==> config.mk <==
export PLATFORM = ihp-sg13g2
export DESIGN_NAME = johnson_phase_decoder
export DESIGN_NICKNAME = d
export VERILOG_FILES = /design/src/rtl/ring_johnson_pkg.sv /design/src/rtl/johnson_code_decode.sv /design/src/rtl/johnson_phase_decoder.sv
export SDC_FILE = /design/constraint.sdc
export NUM_CORES = 1
export LEC_CHECK = 0
export ABC_AREA = 1
export BUFFER_PORTS_ARGS = -buffer_cell sg13g2_buf_2
export CAP_MARGIN = 20
export CORE_AREA = 24 24 87 90
export DETAILED_ROUTE_END_ITERATION = 8
export DIE_AREA = 0 0 111 114
export GPL_ROUTABILITY_DRIVEN = 0
export PLACE_DENSITY_LB_ADDON = 0.05
export SLEW_MARGIN = 20
export SYNTH_ARGS = -nofsm -noshare
export SYNTH_HDL_FRONTEND = slang
export SYNTH_HIERARCHICAL = 1
export SYNTH_SLANG_ARGS = --single-unit
export TNS_END_PERCENT = 20
==> constraint.sdc <==
create_clock -name clk -period 1.3 [get_ports clk]
set_input_delay 0.195 -clock clk [delete_from_list [all_inputs] [get_ports clk]]
set_output_delay 0.195 -clock clk [all_outputs]
set_load 0.02 [all_outputs]
==> src/rtl/ring_johnson_pkg.sv <==
// ============================================================================
// ring_johnson_pkg : FSM encodings and Johnson-code helpers for the decoder
// Rev 1.0
// ============================================================================
`default_nettype none

package ring_johnson_pkg;

  typedef enum logic [1:0] {
    S_UNLOCKED = 2'd0,
    S_LOCKING  = 2'd1,
    S_LOCKED   = 2'd2,
    S_ERROR    = 2'd3
  } jpd_state_t;

  // Low k bits set for the filling half, upper bits set for the draining half.
  function automatic int johnson_code(input int k, input int n);
    int full;
    full = (1 << n) - 1;
    if (k <= n) return (1 << k) - 1;
    return full & ~((1 << (k - n)) - 1);
  endfunction

  function automatic int johnson_succ(input int idx, input int n);
    return (idx + 1) % (2 * n);
  endfunction

endpackage

`default_nettype wire

==> src/rtl/johnson_code_decode.sv <==
// ============================================================================
// johnson_code_decode : combinational Johnson code -> legal/index/one-hot
// Rev 1.0
// ============================================================================
`default_nettype none

module johnson_code_decode
  import ring_johnson_pkg::*;
#(
  parameter int N = 3
) (
  input  logic [N-1:0]               code_in,
  output logic                       legal,
  output logic [$clog2(2*N)-1:0]     idx,
  output logic [2*N-1:0]             onehot
);

  localparam int IDX_W = $clog2(2 * N);

  for (genvar k = 0; k < 2 * N; k++) begin : g_state_match
    localparam int          CODE_I = johnson_code(k, N);
    localparam logic [N-1:0] CODE  = CODE_I[N-1:0];
    assign onehot[k] = (code_in == CODE);
  end

  // Legal codes are distinct, so at most one onehot bit can be set.
  always_comb begin
    legal = |onehot;
    idx   = '0;
    for (int k = 0; k < 2 * N; k++) begin
      if (onehot[k]) idx = IDX_W'(k);
    end
  end

endmodule

`default_nettype wire

==> src/rtl/johnson_phase_decoder.sv <==
// ============================================================================
// johnson_phase_decoder : Johnson count -> phase, sequence check, lock status
// Optional error counter enabled by defining JPD_ERR_CNT_EN.   Rev 1.0
// ============================================================================
`default_nettype none

module johnson_phase_decoder
  import ring_johnson_pkg::*;
#(
  parameter int N         = 3,
  parameter int LOCK_CNT  = 4,
  parameter int ERR_CNT_W = 8
) (
  input  logic                       clk,
  input  logic                       rst,
  input  logic [N-1:0]               code_in,
  input  logic                       code_vld,
  output logic [2*N-1:0]             phase_oh,
  output logic [$clog2(2*N)-1:0]     phase_idx,
  output logic                       phase_stb,
  output logic                       locked,
  output logic                       err_pulse
`ifdef JPD_ERR_CNT_EN
  ,
  output logic [ERR_CNT_W-1:0]       err_cnt
`endif
);

  localparam int IDX_W = $clog2(2 * N);
  localparam int CNT_W = $clog2(LOCK_CNT + 1);
  localparam logic [CNT_W-1:0] LOCK_V = CNT_W'(LOCK_CNT);

  if (N < 2 || LOCK_CNT < 1 || ERR_CNT_W < 1) begin : g_param_check
    $error("johnson_phase_decoder: illegal parameter set");
  end

  jpd_state_t             state, state_nxt;
  logic [CNT_W-1:0]       cnt, cnt_nxt, cnt_inc;
  logic [2*N-1:0]         oh_nxt;
  logic [IDX_W-1:0]       idx_nxt;
  logic                   stb_nxt, err_nxt;

  logic                   dec_legal;
  logic [IDX_W-1:0]       dec_idx;
  logic [2*N-1:0]         dec_oh;
  logic                   is_succ, is_stall;

  johnson_code_decode #(.N(N)) u_decode (
    .code_in (code_in),
    .legal   (dec_legal),
    .idx     (dec_idx),
    .onehot  (dec_oh)
  );

  // phase_idx only ever holds the last legal index, so it doubles as history.
  assign is_succ  = (int'(dec_idx) == johnson_succ(int'(phase_idx), N));
  assign is_stall = (dec_idx == phase_idx);
  assign cnt_inc  = cnt + 1'b1;
  assign locked   = (state == S_LOCKED);

  always_ff @(posedge clk or negedge rst) begin
    if (!rst) begin
      state     <= S_UNLOCKED;
      cnt       <= '0;
      phase_oh  <= '0;
      phase_idx <= '0;
      phase_stb <= 1'b0;
      err_pulse <= 1'b0;
    end else begin
      state     <= state_nxt;
      cnt       <= cnt_nxt;
      phase_oh  <= oh_nxt;
      phase_idx <= idx_nxt;
      phase_stb <= stb_nxt;
      err_pulse <= err_nxt;
    end
  end

  always_comb begin
    state_nxt = state;
    cnt_nxt   = cnt;
    oh_nxt    = phase_oh;
    idx_nxt   = phase_idx;
    stb_nxt   = 1'b0;
    err_nxt   = 1'b0;

    // ERROR is left after exactly one cycle whether or not a sample arrives.
    if (state == S_ERROR) begin
      state_nxt = S_UNLOCKED;
      cnt_nxt   = '0;
    end

    if (code_vld) begin
      if (dec_legal) begin
        oh_nxt  = dec_oh;
        idx_nxt = dec_idx;
        stb_nxt = 1'b1;
      end else begin
        oh_nxt  = '0;
      end

      unique case (state)
        S_UNLOCKED: begin
          if (dec_legal) begin
            state_nxt = S_LOCKING;
            cnt_nxt   = '0;
          end else begin
            err_nxt   = 1'b1;
          end
        end
        S_LOCKING: begin
          if (!dec_legal) begin
            state_nxt = S_UNLOCKED;
            cnt_nxt   = '0;
            err_nxt   = 1'b1;
          end else if (is_succ) begin
            cnt_nxt = cnt_inc;
            if (cnt_inc == LOCK_V) state_nxt = S_LOCKED;
          end else if (!is_stall) begin
            cnt_nxt = '0;
          end
        end
        S_LOCKED: begin
          if (!dec_legal || !(is_succ || is_stall)) begin
            state_nxt = S_ERROR;
            err_nxt   = 1'b1;
          end
        end
        S_ERROR: begin
          // Decoded above, deliberately not sequence-checked.
        end
        default: begin
          state_nxt = S_UNLOCKED;
          cnt_nxt   = '0;
        end
      endcase
    end
  end

`ifdef JPD_ERR_CNT_EN
  always_ff @(posedge clk or negedge rst) begin
    if (!rst) begin
      err_cnt <= '0;
    end else if (err_nxt && (err_cnt != {ERR_CNT_W{1'b1}})) begin
      err_cnt <= err_cnt + 1'b1;
    end
  end
`endif

endmodule

`default_nettype wire

==> ihp-sg13g2_excerpts/config.mk <==
# Some lines of ihp-sg13g2/config.mk
# The design's config.mk overrides what is set with ?=.
export DONT_USE_CELLS += \
sg13g2_lgcp_1 \
sg13g2_sighold \
sg13g2_slgcp_1 \
sg13g2_dfrbp_2
export CORE_MARGIN ?= 17.5
export PLACE_DENSITY ?= 0.65
export MIN_ROUTING_LAYER    ?= Metal2
export MAX_ROUTING_LAYER    ?= Metal5
==> ihp-sg13g2_excerpts/tech.lef <==
# Some lines of ihp-sg13g2/lef/sg13g2_tech.lef
LAYER Metal1
  TYPE ROUTING ;
  DIRECTION HORIZONTAL ;
  PITCH 0.42 ;
  WIDTH 0.16 ;
END Metal1
LAYER Metal2
  TYPE ROUTING ;
  DIRECTION VERTICAL ;
  PITCH 0.48 ;
  WIDTH 0.20 ;
END Metal2
LAYER Metal3
  TYPE ROUTING ;
  DIRECTION HORIZONTAL ;
  PITCH 0.42 ;
  WIDTH 0.20 ;
END Metal3
LAYER Metal4
  TYPE ROUTING ;
  DIRECTION VERTICAL ;
  PITCH 0.48 ;
  WIDTH 0.20 ;
END Metal4
LAYER Metal5
  TYPE ROUTING ;
  DIRECTION HORIZONTAL ;
  PITCH 0.42 ;
  WIDTH 0.20 ;
END Metal5
# Some lines of ihp-sg13g2/lef/sg13g2_stdcell.lef
SITE CoreSite
  CLASS CORE ;
  SIZE 0.48 BY 3.78 ;
END CoreSite
==> ihp-sg13g2_excerpts/setRC.tcl <==
# Some lines of ihp-sg13g2/setRC.tcl
# kohm/um and pF/um, for estimates until the routed wires are extracted.
set_layer_rc -layer Metal2 -resistance 2.53519E-03 -capacitance 1.69121E-04
set_layer_rc -layer Metal3 -resistance 1.54329E-03 -capacitance 1.82832E-04
set_layer_rc -layer Metal4 -resistance 6.31424E-04 -capacitance 1.66454E-04
set_layer_rc -layer Metal5 -resistance 6.84051E-04 -capacitance 8.57431E-05
set_wire_rc -signal -resistance 2.07259E-03 -capacitance 1.73072E-04
set_wire_rc -clock -resistance 2.48603E-03 -capacitance 1.44812E-04
==> ihp-sg13g2_excerpts/cells.lib <==
/* Excerpt of the cell library that the flow read, with its values unchanged. Cells: for some kinds
   of gate, the type with the most instances after synthesis (run 1). It also covers part of the
   worst setup path after layout (run 1). Some of that path's arcs have their delay table, with only
   the index points near the path's slews and loads. Everything else is left out. */
/* ihp-sg13g2/lib/sg13g2_stdcell_typ_1p20V_25C.lib */
library (sg13g2_stdcell_typ_1p20V_25C) {
  delay_model : table_lookup;
  capacitive_load_unit (1,pf);
  leakage_power_unit : "1pW";
  time_unit : "1ns";
  voltage_unit : "1V";
  input_threshold_pct_fall : 50;
  input_threshold_pct_rise : 50;
  nom_temperature : 25;
  nom_voltage : 1.2;
  output_threshold_pct_fall : 50;
  output_threshold_pct_rise : 50;
  slew_lower_threshold_pct_fall : 20;
  slew_lower_threshold_pct_rise : 20;
  slew_upper_threshold_pct_fall : 80;
  slew_upper_threshold_pct_rise : 80;
  operating_conditions (sg13g2_stdcell_typ_1p20V_25C) {
    process : 1;
    temperature : 25;
    voltage : 1.2;
  }
  lu_table_template (TIMING_DELAY_7x7ds1) {
    variable_1 : input_net_transition;
    variable_2 : total_output_net_capacitance;
  }
  cell (sg13g2_and2_1) {
    area : 9.072;
    pin (X) {
      direction : "output";
      function : "(A*B)";
      max_capacitance : 0.3;
      timing () {
        related_pin : "A";
        timing_sense : positive_unate;
        timing_type : combinational;
        cell_rise (TIMING_DELAY_7x7ds1) {
          index_1 ("0.0186, 0.0966, 0.174");
          index_2 ("0.001, 0.0234, 0.039");
          values ( \
            "0.0662975, 0.135082, 0.178785", \
            "0.0984872, 0.168245, 0.211872", \
            "0.119611, 0.190195, 0.234048" \
          );
        }
      }
    }
    pin (A) {
      direction : "input";
      capacitance : 0.00254256;
    }
    pin (B) {
      direction : "input";
      capacitance : 0.00253612;
    }
  }
  cell (sg13g2_buf_2) {
    area : 9.072;
    pin (X) {
      direction : "output";
      function : "A";
      max_capacitance : 0.6;
      timing () {
        related_pin : "A";
        timing_sense : positive_unate;
        timing_type : combinational;
        cell_rise (TIMING_DELAY_7x7ds1) {
          index_1 ("0.0186, 0.0966");
          index_2 ("0.001, 0.0468");
          values ( \
            "0.0560683, 0.126202", \
            "0.0935084, 0.164723" \
          );
        }
      }
    }
    pin (A) {
      direction : "input";
      capacitance : 0.00261926;
    }
  }
  cell (sg13g2_dfrbpq_1) {
    area : 48.9888;
    cell_leakage_power : 510.516;
    pin (Q) {
      direction : "output";
      function : "IQ";
      max_capacitance : 0.3;
    }
    pin (CLK) {
      direction : "input";
      capacitance : 0.00276968;
    }
    pin (D) {
      direction : "input";
      capacitance : 0.00141962;
    }
    pin (RESET_B) {
      direction : "input";
      capacitance : 0.00508666;
    }
    ff (IQ,IQN) {
      clear : "RESET_B'";
      clocked_on : "CLK";
      next_state : "D";
    }
  }
  cell (sg13g2_inv_1) {
    area : 5.4432;
    cell_leakage_power : 63.0032;
    pin (Y) {
      direction : "output";
      function : "!(A)";
      max_capacitance : 0.3;
    }
    pin (A) {
      direction : "input";
      capacitance : 0.00286745;
    }
  }
  cell (sg13g2_inv_2) {
    area : 7.2576;
    pin (Y) {
      direction : "output";
      function : "!(A)";
      max_capacitance : 0.6;
      timing () {
        related_pin : "A";
        timing_sense : negative_unate;
        timing_type : combinational;
        cell_fall (TIMING_DELAY_7x7ds1) {
          index_1 ("0.0186, 0.0966, 0.174");
          index_2 ("0.001, 0.0468, 0.078");
          values ( \
            "0.0173028, 0.0716669, 0.106156", \
            "0.0342181, 0.117249, 0.15504", \
            "0.0429622, 0.15119, 0.195612" \
          );
        }
      }
    }
    pin (A) {
      direction : "input";
      capacitance : 0.00567488;
    }
  }
  cell (sg13g2_nand2_1) {
    area : 7.2576;
    cell_leakage_power : 81.2456;
    pin (Y) {
      direction : "output";
      function : "!(A*B)";
      max_capacitance : 0.3;
    }
    pin (A) {
      direction : "input";
      capacitance : 0.00288593;
    }
    pin (B) {
      direction : "input";
      capacitance : 0.00297812;
    }
  }
  cell (sg13g2_nand3_1) {
    area : 9.072;
    pin (Y) {
      direction : "output";
      function : "!(A*B*C)";
      max_capacitance : 0.3;
      timing () {
        related_pin : "A";
        timing_sense : negative_unate;
        timing_type : combinational;
        cell_rise (TIMING_DELAY_7x7ds1) {
          index_1 ("0.0186, 0.0966, 0.174");
          index_2 ("0.001, 0.0234");
          values ( \
            "0.0256186, 0.0893872", \
            "0.0492942, 0.132368", \
            "0.0610425, 0.166523" \
          );
        }
      }
    }
    pin (A) {
      direction : "input";
      capacitance : 0.00287977;
    }
    pin (B) {
      direction : "input";
      capacitance : 0.00300949;
    }
    pin (C) {
      direction : "input";
      capacitance : 0.00297917;
    }
  }
  cell (sg13g2_nor2_1) {
    area : 7.2576;
    cell_leakage_power : 82.9235;
    pin (Y) {
      direction : "output";
      function : "!(A+B)";
      max_capacitance : 0.3;
    }
    pin (A) {
      direction : "input";
      capacitance : 0.00304068;
    }
    pin (B) {
      direction : "input";
      capacitance : 0.00291906;
    }
  }
  cell (sg13g2_o21ai_1) {
    area : 9.072;
    cell_leakage_power : 126.64;
    pin (Y) {
      direction : "output";
      function : "!((A1+A2)*B1)";
      max_capacitance : 0.3;
      timing () {
        related_pin : "A2";
        timing_sense : negative_unate;
        timing_type : combinational;
        cell_rise (TIMING_DELAY_7x7ds1) {
          index_1 ("0.0966, 0.174");
          index_2 ("0.001, 0.0234");
          values ( \
            "0.0878974, 0.251992", \
            "0.108542, 0.286795" \
          );
        }
      }
    }
    pin (A1) {
      direction : "input";
      capacitance : 0.00337155;
    }
    pin (A2) {
      direction : "input";
      capacitance : 0.0033406;
    }
    pin (B1) {
      direction : "input";
      capacitance : 0.00320963;
    }
  }
  cell (sg13g2_xnor2_1) {
    area : 14.5152;
    pin (Y) {
      direction : "output";
      function : "!(A^B)";
      max_capacitance : 0.3;
      timing () {
        related_pin : "B";
        timing_sense : non_unate;
        timing_type : combinational;
        cell_rise (TIMING_DELAY_7x7ds1) {
          index_1 ("0.0186, 0.0966, 0.174");
          index_2 ("0.001, 0.0234, 0.039");
          values ( \
            "0.04714, 0.18021, 0.270233", \
            "0.0754391, 0.216223, 0.306536", \
            "0.0931871, 0.250497, 0.341779" \
          );
        }
      }
    }
    pin (A) {
      direction : "input";
      capacitance : 0.00562179;
    }
    pin (B) {
      direction : "input";
      capacitance : 0.00508831;
    }
  }
}
; Cells and area after synthesis (run 1), for the excerpt's cell types
[synth_cells_by_type]
columns = cell, count, total_area_um2
row1 = nand2_1, 25, 181.4
row2 = inv_1, 23, 125.2
row3 = dfrbpq_1, 16, 783.8
row4 = nand3_1, 13, 117.9
row5 = o21ai_1, 12, 108.9
row6 = nor2_1, 9, 65.3
row7 = xnor2_1, 4, 58.1
row8 = inv_2, 4, 29.0
row9 = and2_1, 1, 9.1
row10 = other types (7), 22, 226.8
row11 = total, 129, 1705.5

; Slew, load and delay along the final worst setup path (run 1)
; With extracted wires. A load is pins plus wire; the timer also models wire resistance, so a delay can differ from the table's value at that load.
[layout_path_start]
path_type = input to register
input_arrival_ns = 0.1950
[layout_arcs]
columns = cell, pins, edges, input_wire_delay_ns, input_transition_ns, output_load_pF, arc_delay_ns
row1 = buf_2, A -> X, rise -> rise, 0.0000, 0.0001, 0.0295, 0.0905
row2 = inv_2, A -> Y, rise -> fall, 0.0003, 0.0688, 0.0097, 0.0420
row3 = nand3_1, A -> Y, fall -> rise, 0.0001, 0.0285, 0.0066, 0.0453
row4 = nand3_1, A -> Y, rise -> fall, 0.0000, 0.0505, 0.0100, 0.1111
row5 = xnor2_1, B -> Y, fall -> rise, 0.0001, 0.1059, 0.0118, 0.1462
row6 = nand3_1, A -> Y, rise -> fall, 0.0001, 0.1308, 0.0073, 0.1203
row7 = o21ai_1, A2 -> Y, fall -> rise, 0.0001, 0.0968, 0.0087, 0.1442
row8 = and2_1, A -> X, rise -> rise, 0.0001, 0.1244, 0.0078, 0.1272
row9 = nand2_1, A -> Y, rise -> fall, 0.0000, 0.0461, 0.0042, 0.0526
row10 = o21ai_1, B1 -> Y, fall -> rise, 0.0000, 0.0406, 0.0017, 0.0354
[layout_path_end]
t_arrival_ns = 1.1108
t_required_ns = 1.3553
setup_slack_ns = 0.2445

==> results of run 1 <==
==> synth_stat cells <==
library cell / n / area (um2)
nand2_2: 9 / 98.0
nand3_1: 13 / 118
dfrbpq_1: 16 / 784
inv_1: 23 / 125
nand2_1: 25 / 181
buf_1: 1 / 7.26
o21ai_1: 12 / 109
xor2_1: 1 / 14.5
xnor2_1: 4 / 58.1
nor2_2: 3 / 32.7
nand4_1: 1 / 10.9
and2_1: 1 / 9.07
nor2_1: 9 / 65.3
a21oi_1: 5 / 45.4
nor3_1: 2 / 18.1
inv_2: 4 / 29.0
==> cells by family (layout without fill, tap and decap cells) <==
family | count (synthesis) | in the layout | share of synthesized area [%]
xor gates and xnor gates | 5 | 5 | 4.26
DFF | 16 | 16 | 46.0
and+or+nand+nor | 63 | 63 | 31.3
buffers and inverters | 28 | 54 | 9.47
AOI/OAI and AO/OA | 17 | 17 | 9.04
==> registers in the layout, indices dropped and copies added, names as in the netlist <==
name / cells
cnt: 3
err_pulse: 1
phase_idx: 3
phase_oh: 6
phase_stb: 1
state: 2
==> worst max-delay path, stage by stage <==
cell and delay (ps):
buf_2 90, inv_2 40, nand3_1 50, nand3_1 110
xnor2_1 150, nand3_1 120, o21ai_1 140, and2_1 130
nand2_1 50, o21ai_1 40
==> cell type report <==
type	count	area share [%]
sequential	16	40.5
multi-input combinational	85	39.3
timing repair buffer	22	9.85
inverter	27	7.97
clock buffer	5	2.35
==> per-layer routing <==
metal | vias up | global-route usage [%] | part of all wire, %
Metal1 | 464 | - | -
Metal2 | 357 | 9.76 | 53
Metal3 | 18 | 6.08 | 46
Metal4 | 0 | 0 | 1.8
Metal5 | - | 0 | 0
==> metrics by stage <==
step	instances	instance area (um2)	utilization (%)
2_1_floorplan	129	1710	-
6_report	155	1930	50.9
3_5_place_dp	150	1890	49.7
3_3_place_gp	150	1890	49.7
4_1_cts	155	1930	50.9
5_1_grt	155	1930	50.9
==> worst max path at each step <==
stage / endpoint / slack, ps / depth (start not counted)
after floorplan: cnt[0] / 280 / 9
after global placement: cnt[0] / 70 / 9
after detailed placement: cnt[0] / 50 / 10
after CTS: cnt[0] / 240 / 10
after global routing: cnt[2] / 100 / 10
final: cnt[2] / 240 / 10
==> where the power goes <==
group / switching (uW) / internal [uW]
Sequential: 20.3 / 702
Clock: 107 / 76.0
Combinational: 113 / 65.5
Total: 240 / 843
==> impl_metrics.env, run 1 <==
export IMPL_outcome="completed"
export IMPL_drcViolationCount=0
export IMPL_initial_core_util_pct=44.8
export IMPL_synth_cell_area_um2=1710
export IMPL_overflow=0
export IMPL_p_per_area_nw_per_um2=560
export IMPL_rows=16
export IMPL_vdd_drop_max_mv=4.95
export IMPL_cts_repair_resized=0
export IMPL_grt_total_usage_pct=3.84
export IMPL_worstSetupStartpoint="code_in[0]"
export IMPL_grt_pass1_wl_mm=5.16
export IMPL_dpl_hpwl_mm=2.48
export IMPL_r2r_cells=8
export IMPL_synth_area_per_cell_um2=13.2
export IMPL_fp_dieH_um=114
export IMPL_cp_max_fo=5
export IMPL_clk_path_buf_depth=2
export IMPL_rsz0062_at_grt="false"
export IMPL_wl_metal2_mm=1.60
export IMPL_core_um2=3800
export IMPL_antenna_found_initial=0
export IMPL_clock_fmax_mhz=947
export IMPL_multi_input_area_um2=760
export IMPL_clk_pin_slew_ps=50
export IMPL_postRouteAntennaNets=0
export IMPL_crit_path_start_kind="input pin"
export IMPL_timing_rr_start="phase_idx[1]"
export IMPL_grt_max_degree=9
export IMPL_worstReg2RegEnd="cnt[1]"
export IMPL_wl_metal3_mm=1.39
export IMPL_final_hold_viol_count=0
export IMPL_routed_wl_mm=3.05
export IMPL_period_needed_ps=1060
export IMPL_cts_max_level=2
export IMPL_post_drt_wl_per_cell_um=19.7
export IMPL_route_vias_total=839
export IMPL_drtIter0Drc=61
export IMPL_worst_slack_ps=245
export IMPL_report_final_slew_viol_count=0
export IMPL_grt_pass1_vias=877
export IMPL_drv_cap=0
export IMPL_taps=0
export IMPL_p_leak_uw=0.121
export IMPL_nets=163
export IMPL_cts_root_buf="buf_2"
export IMPL_setup_tns_ps=0
export IMPL_rrSetupSlack_ps=250
export IMPL_clk_latency_ps=190
export IMPL_ys_warn_count=4
export IMPL_chipWidth_um=111
export IMPL_crit_type="in2reg"
export IMPL_cts_made_buffers=5
export IMPL_synth_cell_types=16
export IMPL_finClkSkew_ps=10.7
export IMPL_final_common_cell="nand2_1"
export IMPL_worstPathRequired_ps=1360
export IMPL_worst_ep_arrival_time_ps=1110
export IMPL_final_cell_mix="nand2_1, inv_1, buf_2"
export IMPL_syn_nets=135
export IMPL_cts_sinks=16
export IMPL_worst_slew_pin_slew_ps=218
export IMPL_portBuffers=17
export IMPL_max_slew_margin_pct=91.3
export IMPL_post_route_period_util_pct=81.2
export IMPL_ctsHoldBuffers=0
export IMPL_drtPass1Iterations=4
export IMPL_cts_setup_buffers=0
export IMPL_synth_seq_cells=16
export IMPL_seq_area_um2=784
export IMPL_layout_drive_gt1_share_pct=24.5
export IMPL_setup_violations_final=0
export IMPL_fillers=245
export IMPL_power_uw=1080
export IMPL_preCtsSetupSlack_ps=50.2
export IMPL_antenna_cells=0
export IMPL_synth_sequential_area_ratio_pct=46.0
export IMPL_pin_count=18
export IMPL_syn_to_final_growth_pct=13.4
export IMPL_hold_class="in2async"
export IMPL_die_area_um2=12700
export IMPL_synth_cells=129
export IMPL_hold_slack_ps=193
export IMPL_setup_worst_path_end_class="flop"
export IMPL_viasPerCell=5.41
export IMPL_drv_fanout=0
export IMPL_routed_wl_metal4_um=55
export IMPL_cts_tree="done"
Note: power is estimated with default switching activity, not from simulation.
==> inputs of run 2 (changes only) <==
Clock period 1.3 ns to 0.91 ns, I/O delays scaled along.
==> impl_metrics.env, run 2 (synthesis results as in run 1) <==
export IMPL_sw_frac_of_total_pct=23.0
export IMPL_slowest_stage="dfrbpq_2"
export IMPL_dp_cells=180
export IMPL_largest_reg_flops=6
export IMPL_antenna_found_initial=0
export IMPL_syn_to_final_growth_pct=31.2
export IMPL_rsz0062_at_grt="true"
export IMPL_worst_slew_pin_slew_ps=169
export IMPL_r2r_cells=7
export IMPL_grt_pass1_wl_mm=5.54
export IMPL_crit_chain="buf_8 > xnor2_1 > nand3_1 > o21ai_1 > and2_1 > nand2_1 > o21ai_1"
export IMPL_critPathBufInv=1
export IMPL_final_hold_viol_count=0
export IMPL_preCtsSetupSlack_ps=-252
export IMPL_worst_ep_arrival_time_ps=1080
export IMPL_final_common_cell="buf_1"
export IMPL_p_clk_share_pct=16.2
export IMPL_violations="setup timing"
export IMPL_overflow=0
export IMPL_worst_slack_ps=-109
export IMPL_p_seq_share_pct=62.9
export IMPL_outcome="finished with violations"
export IMPL_cp_max_fo=4
export IMPL_max_slew_margin_pct=93.2
export IMPL_cts_root_buf="buf_2"
export IMPL_utilization_pct=58.8
export IMPL_power_uw=1640
export IMPL_postRouteAntennaNets=0
export IMPL_final_cell_mix="buf_1, inv_1, buf_2"
export IMPL_grt_max_degree=9
export IMPL_max_stage_delay_ps=210
export IMPL_cp_common_cell="o21ai_1"
export IMPL_hold_class="in2async"
export IMPL_crit_type="reg2reg"
export IMPL_rows=16
export IMPL_viasPerCell=4.88
export IMPL_clk_path_buf_depth=2
export IMPL_chipWidth_um=111
export IMPL_period_needed_ps=1020
export IMPL_routed_wl_mm=3.30
export IMPL_post_drt_wl_per_cell_um=17.6
export IMPL_finClkSkew_ps=6.85
export IMPL_worstPathRequired_ps=970
export IMPL_path_depth=7
export IMPL_grt_pass1_vias=956
export IMPL_biggestRegsByFlops="phase_oh x6, cnt x3, phase_idx x3"
export IMPL_initial_core_util_pct=44.8
export IMPL_clk_pin_slew_ps=50
export IMPL_drcViolationCount=0
export IMPL_drv_fanout=0
export IMPL_post_route_period_util_pct=112
export IMPL_vdd_drop_max_mv=5.11
export IMPL_crit_path_start_kind="flop"
export IMPL_fin_cells=188
export IMPL_p_int_uw=1260
export IMPL_route_vias_total=917
export IMPL_p_per_area_nw_per_um2=734
export IMPL_cpLargestDelayFamily="simple AND/OR/NAND/NOR gates"
export IMPL_drtPass1Iterations=4
export IMPL_power_switching_uw=377
export IMPL_dpl_hpwl_mm=2.63
export IMPL_setup_worst_path_end_class="flop"
export IMPL_setup_violations_final=6
export IMPL_antenna_cells=0
export IMPL_clk_latency_ps=190
export IMPL_largest_register="phase_oh"
export IMPL_nets=196
export IMPL_hold_slack_ps=177
export IMPL_combPwrFrac_pct=20.9
export IMPL_cts_made_buffers=5
export IMPL_cts_max_level=2
export IMPL_core_um2=3800
export IMPL_drv_cap=0
export IMPL_layout_drive_gt1_share_pct=27.7
export IMPL_p_leak_uw=0.106
export IMPL_cts_tree="done"
export IMPL_report_final_slew_viol_count=0
export IMPL_grt_total_usage_pct=4.05
export IMPL_die_area_um2=12700
export IMPL_cts_sinks=16
export IMPL_taps=0
export IMPL_portBuffers=17
export IMPL_pin_count=18
export IMPL_fp_dieH_um=114
export IMPL_clock_fmax_mhz=981
export IMPL_drtIter0Drc=47
[run 2: routing by layer]
layer | GRT usage [%] | vias up | wire length (um)
Metal1 | - | 532 | -
Metal2 | 11.0 | 373 | 1880
Metal3 | 5.88 | 12 | 1390
Metal4 | 0.0771 | 0 | 32
Metal5 | 0 | - | 0
[run 2: worst paths after layout]
kind | start | endpoint | slack, ps
setup / recovery | phase_idx[2] | cnt[0] | -110
min in group clk | code_vld | err_pulse | 240
max in group asynchronous | rst | state[1] | 520
hold / removal | rst | phase_oh[3] | 180
setup reg to reg | phase_idx[2] | cnt[0] | -110
hold reg to reg | phase_oh[5] | phase_oh[5] | 290
[run 2: metrics by stage]
stage | instance area (um2) | TNS (ps)
final | 2240 | -547
after global routing | 2240 | -1160
after CTS | 2160 | -450
after detailed placement | 2110 | -2710
after global placement | 2110 | -1970
after floorplan | 1710 | -293
[run 2: power by group through the flow]
stage                     clock, uW  sequential, uW  combinational (uW)
after CTS                       275            1030                 309
after detailed placement          0            1040                 308
after global routing            305            1040                 390
after global placement            0            1040                 302
after floorplan                   0            1060                 153
final                           266            1030                 343
[run 2: area by class of cell]
cell class / count / area (um2)
fillers: 233 / 1570
flip-flops and latches: 16 / 791
multi-input cells: 85 / 784
repair buffers: 55 / 463
inverters: 27 / 154
clock buffers: 5 / 45.4
[run 2: what timing repair did]
action	4_1_cts	5_1_grt
pin swaps	3	6
resized for setup	3	9
setup buffers	0	3
hold buffers	0	0
endpoints found under the setup margin	6	13
==> inputs of run 3 (changes only) <==
Settings changed: MAX_ROUTING_LAYER set to Metal4.
==> impl_metrics.env, run 3 (synthesis results as in run 1) <==
export IMPL_cts_sinks=16
export IMPL_initial_core_util_pct=44.8
export IMPL_routed_wl_mm=3.31
export IMPL_ctsHoldBuffers=0
export IMPL_drtIter0Drc=52
export IMPL_final_cell_mix="buf_1, inv_1, buf_2"
export IMPL_grt_total_usage_pct=5.67
export IMPL_final_common_cell="buf_1"
export IMPL_cts_made_buffers=5
export IMPL_antenna_found_initial=0
export IMPL_crit_type="reg2reg"
export IMPL_viasPerCell=4.95
export IMPL_max_slew_margin_pct=93.3
export IMPL_worstPathRequired_ps=970
export IMPL_routed_wl_metal4_um=28
export IMPL_grt_pass1_vias=961
export IMPL_clk_pin_slew_ps=50
export IMPL_worst_slack_ps=-116
export IMPL_vdd_drop_max_mv=5.10
export IMPL_overflow=0
export IMPL_layout_drive_gt1_share_pct=27.7
export IMPL_finClkSkew_ps=6.62
export IMPL_syn_to_final_growth_pct=31.2
export IMPL_clock_fmax_mhz=975
export IMPL_nets=196
export IMPL_p_leak_uw=0.106
export IMPL_cts_tree="done"
export IMPL_wl_metal3_mm=1.41
export IMPL_cp_max_fo=4
export IMPL_grt_max_degree=9
export IMPL_largest_reg_flops=6
export IMPL_hold_class="in2async"
export IMPL_pin_count=18
export IMPL_route_vias_total=930
export IMPL_cts_max_level=2
export IMPL_final_hold_viol_count=0
export IMPL_worst_slew_pin_slew_ps=168
export IMPL_clk_latency_ps=190
export IMPL_antenna_cells=0
export IMPL_crit_path_start_kind="flop"
export IMPL_violations="setup timing"
export IMPL_drtPass1Iterations=4
export IMPL_rsz0062_at_grt="true"
export IMPL_drv_cap=0
export IMPL_drcViolationCount=0
export IMPL_largest_register="phase_oh"
export IMPL_wl_metal2_mm=1.87
export IMPL_postRouteAntennaNets=0
export IMPL_power_uw=1640
export IMPL_die_area_um2=12700
export IMPL_dpl_hpwl_mm=2.63
export IMPL_clk_path_buf_depth=2
export IMPL_setup_tns_ps=-563
export IMPL_biggestRegsByFlops="phase_oh x6, cnt x3, phase_idx x3"
export IMPL_report_final_slew_viol_count=0
export IMPL_p_per_area_nw_per_um2=733
export IMPL_grt_pass1_wl_mm=5.55
export IMPL_outcome="finished with violations"
export IMPL_post_route_period_util_pct=113
export IMPL_period_needed_ps=1030
export IMPL_worst_ep_arrival_time_ps=1080
export IMPL_setup_worst_path_end_class="flop"
export IMPL_taps=0
export IMPL_chipWidth_um=111
export IMPL_post_drt_wl_per_cell_um=17.6
export IMPL_core_um2=3800
export IMPL_portBuffers=17
export IMPL_setup_violations_final=6
export IMPL_rows=16
export IMPL_drv_fanout=0
export IMPL_cts_root_buf="buf_2"
export IMPL_fp_dieH_um=114
## run 3: cell counts in the layout (fill, tap and decap cells not counted)
Identical to the previous run, type by type.
## run 3: power by group
part / total [uW] / internal, uW / switching (uW)
clock network: 264 / 109 / 156
registers: 1030 / 1010 / 25.2
logic: 344 / 148 / 195
## run 3: final timing paths
check	from	endpoint	slack, ps	cells after the start
setup / recovery	phase_idx[2]	cnt[0]	-120	7
hold / removal	rst	phase_oh[3]	180	1
setup reg to reg	phase_idx[2]	cnt[0]	-120	7
hold reg to reg	phase_oh[1]	phase_oh[1]	290	2
max in group asynchronous	rst	state[1]	520	2
min in group clk	code_vld	err_pulse	240	4
## run 3: through the flow
| stage | instance area [um2] | hold WS, ps | instances | util [%] | worst slack, ps |
|---|---|---|---|---|---|
| finish | 2240 | 181 | 188 | 58.8 | -116 |
| global route | 2240 | 164 | 188 | 58.8 | -223 |
| CTS | 2160 | 176 | 185 | 56.9 | -81.8 |
| detailed placement | 2110 | 284 | 180 | 55.5 | -252 |
| global placement | 2110 | 280 | 180 | 55.5 | -206 |
| floorplan | 1710 | 234 | 129 | - | -53.9 |
## run 3: timing repair
action / CTS / global route
pin swaps: 3 / 6
setup buffers: 0 / 3
gates resized for setup: 3 / 9
endpoints found under the setup margin: 6 / 13
## run 3: routing by layer
layer	share of wire, %	track usage, %
Metal5	0	-
Metal4	0.84	0.0771
Metal3	43	6.05
Metal2	57	10.8
## run 3: final cells by class
type / instances / area, um2
timing repair buffer: 55 / 463
inverter: 27 / 154
clock buffer: 5 / 45.4
sequential: 16 / 791
multi-input combinational: 85 / 784
fill: 233 / 1570
## run 3: worst max-delay path, stage by stage, from the launching register on
cell and delay, ps:
dfrbpq_2 210, buf_8 80, xnor2_1 90, nand3_1 150
o21ai_1 160, and2_1 130, nand2_1 50, o21ai_1 40
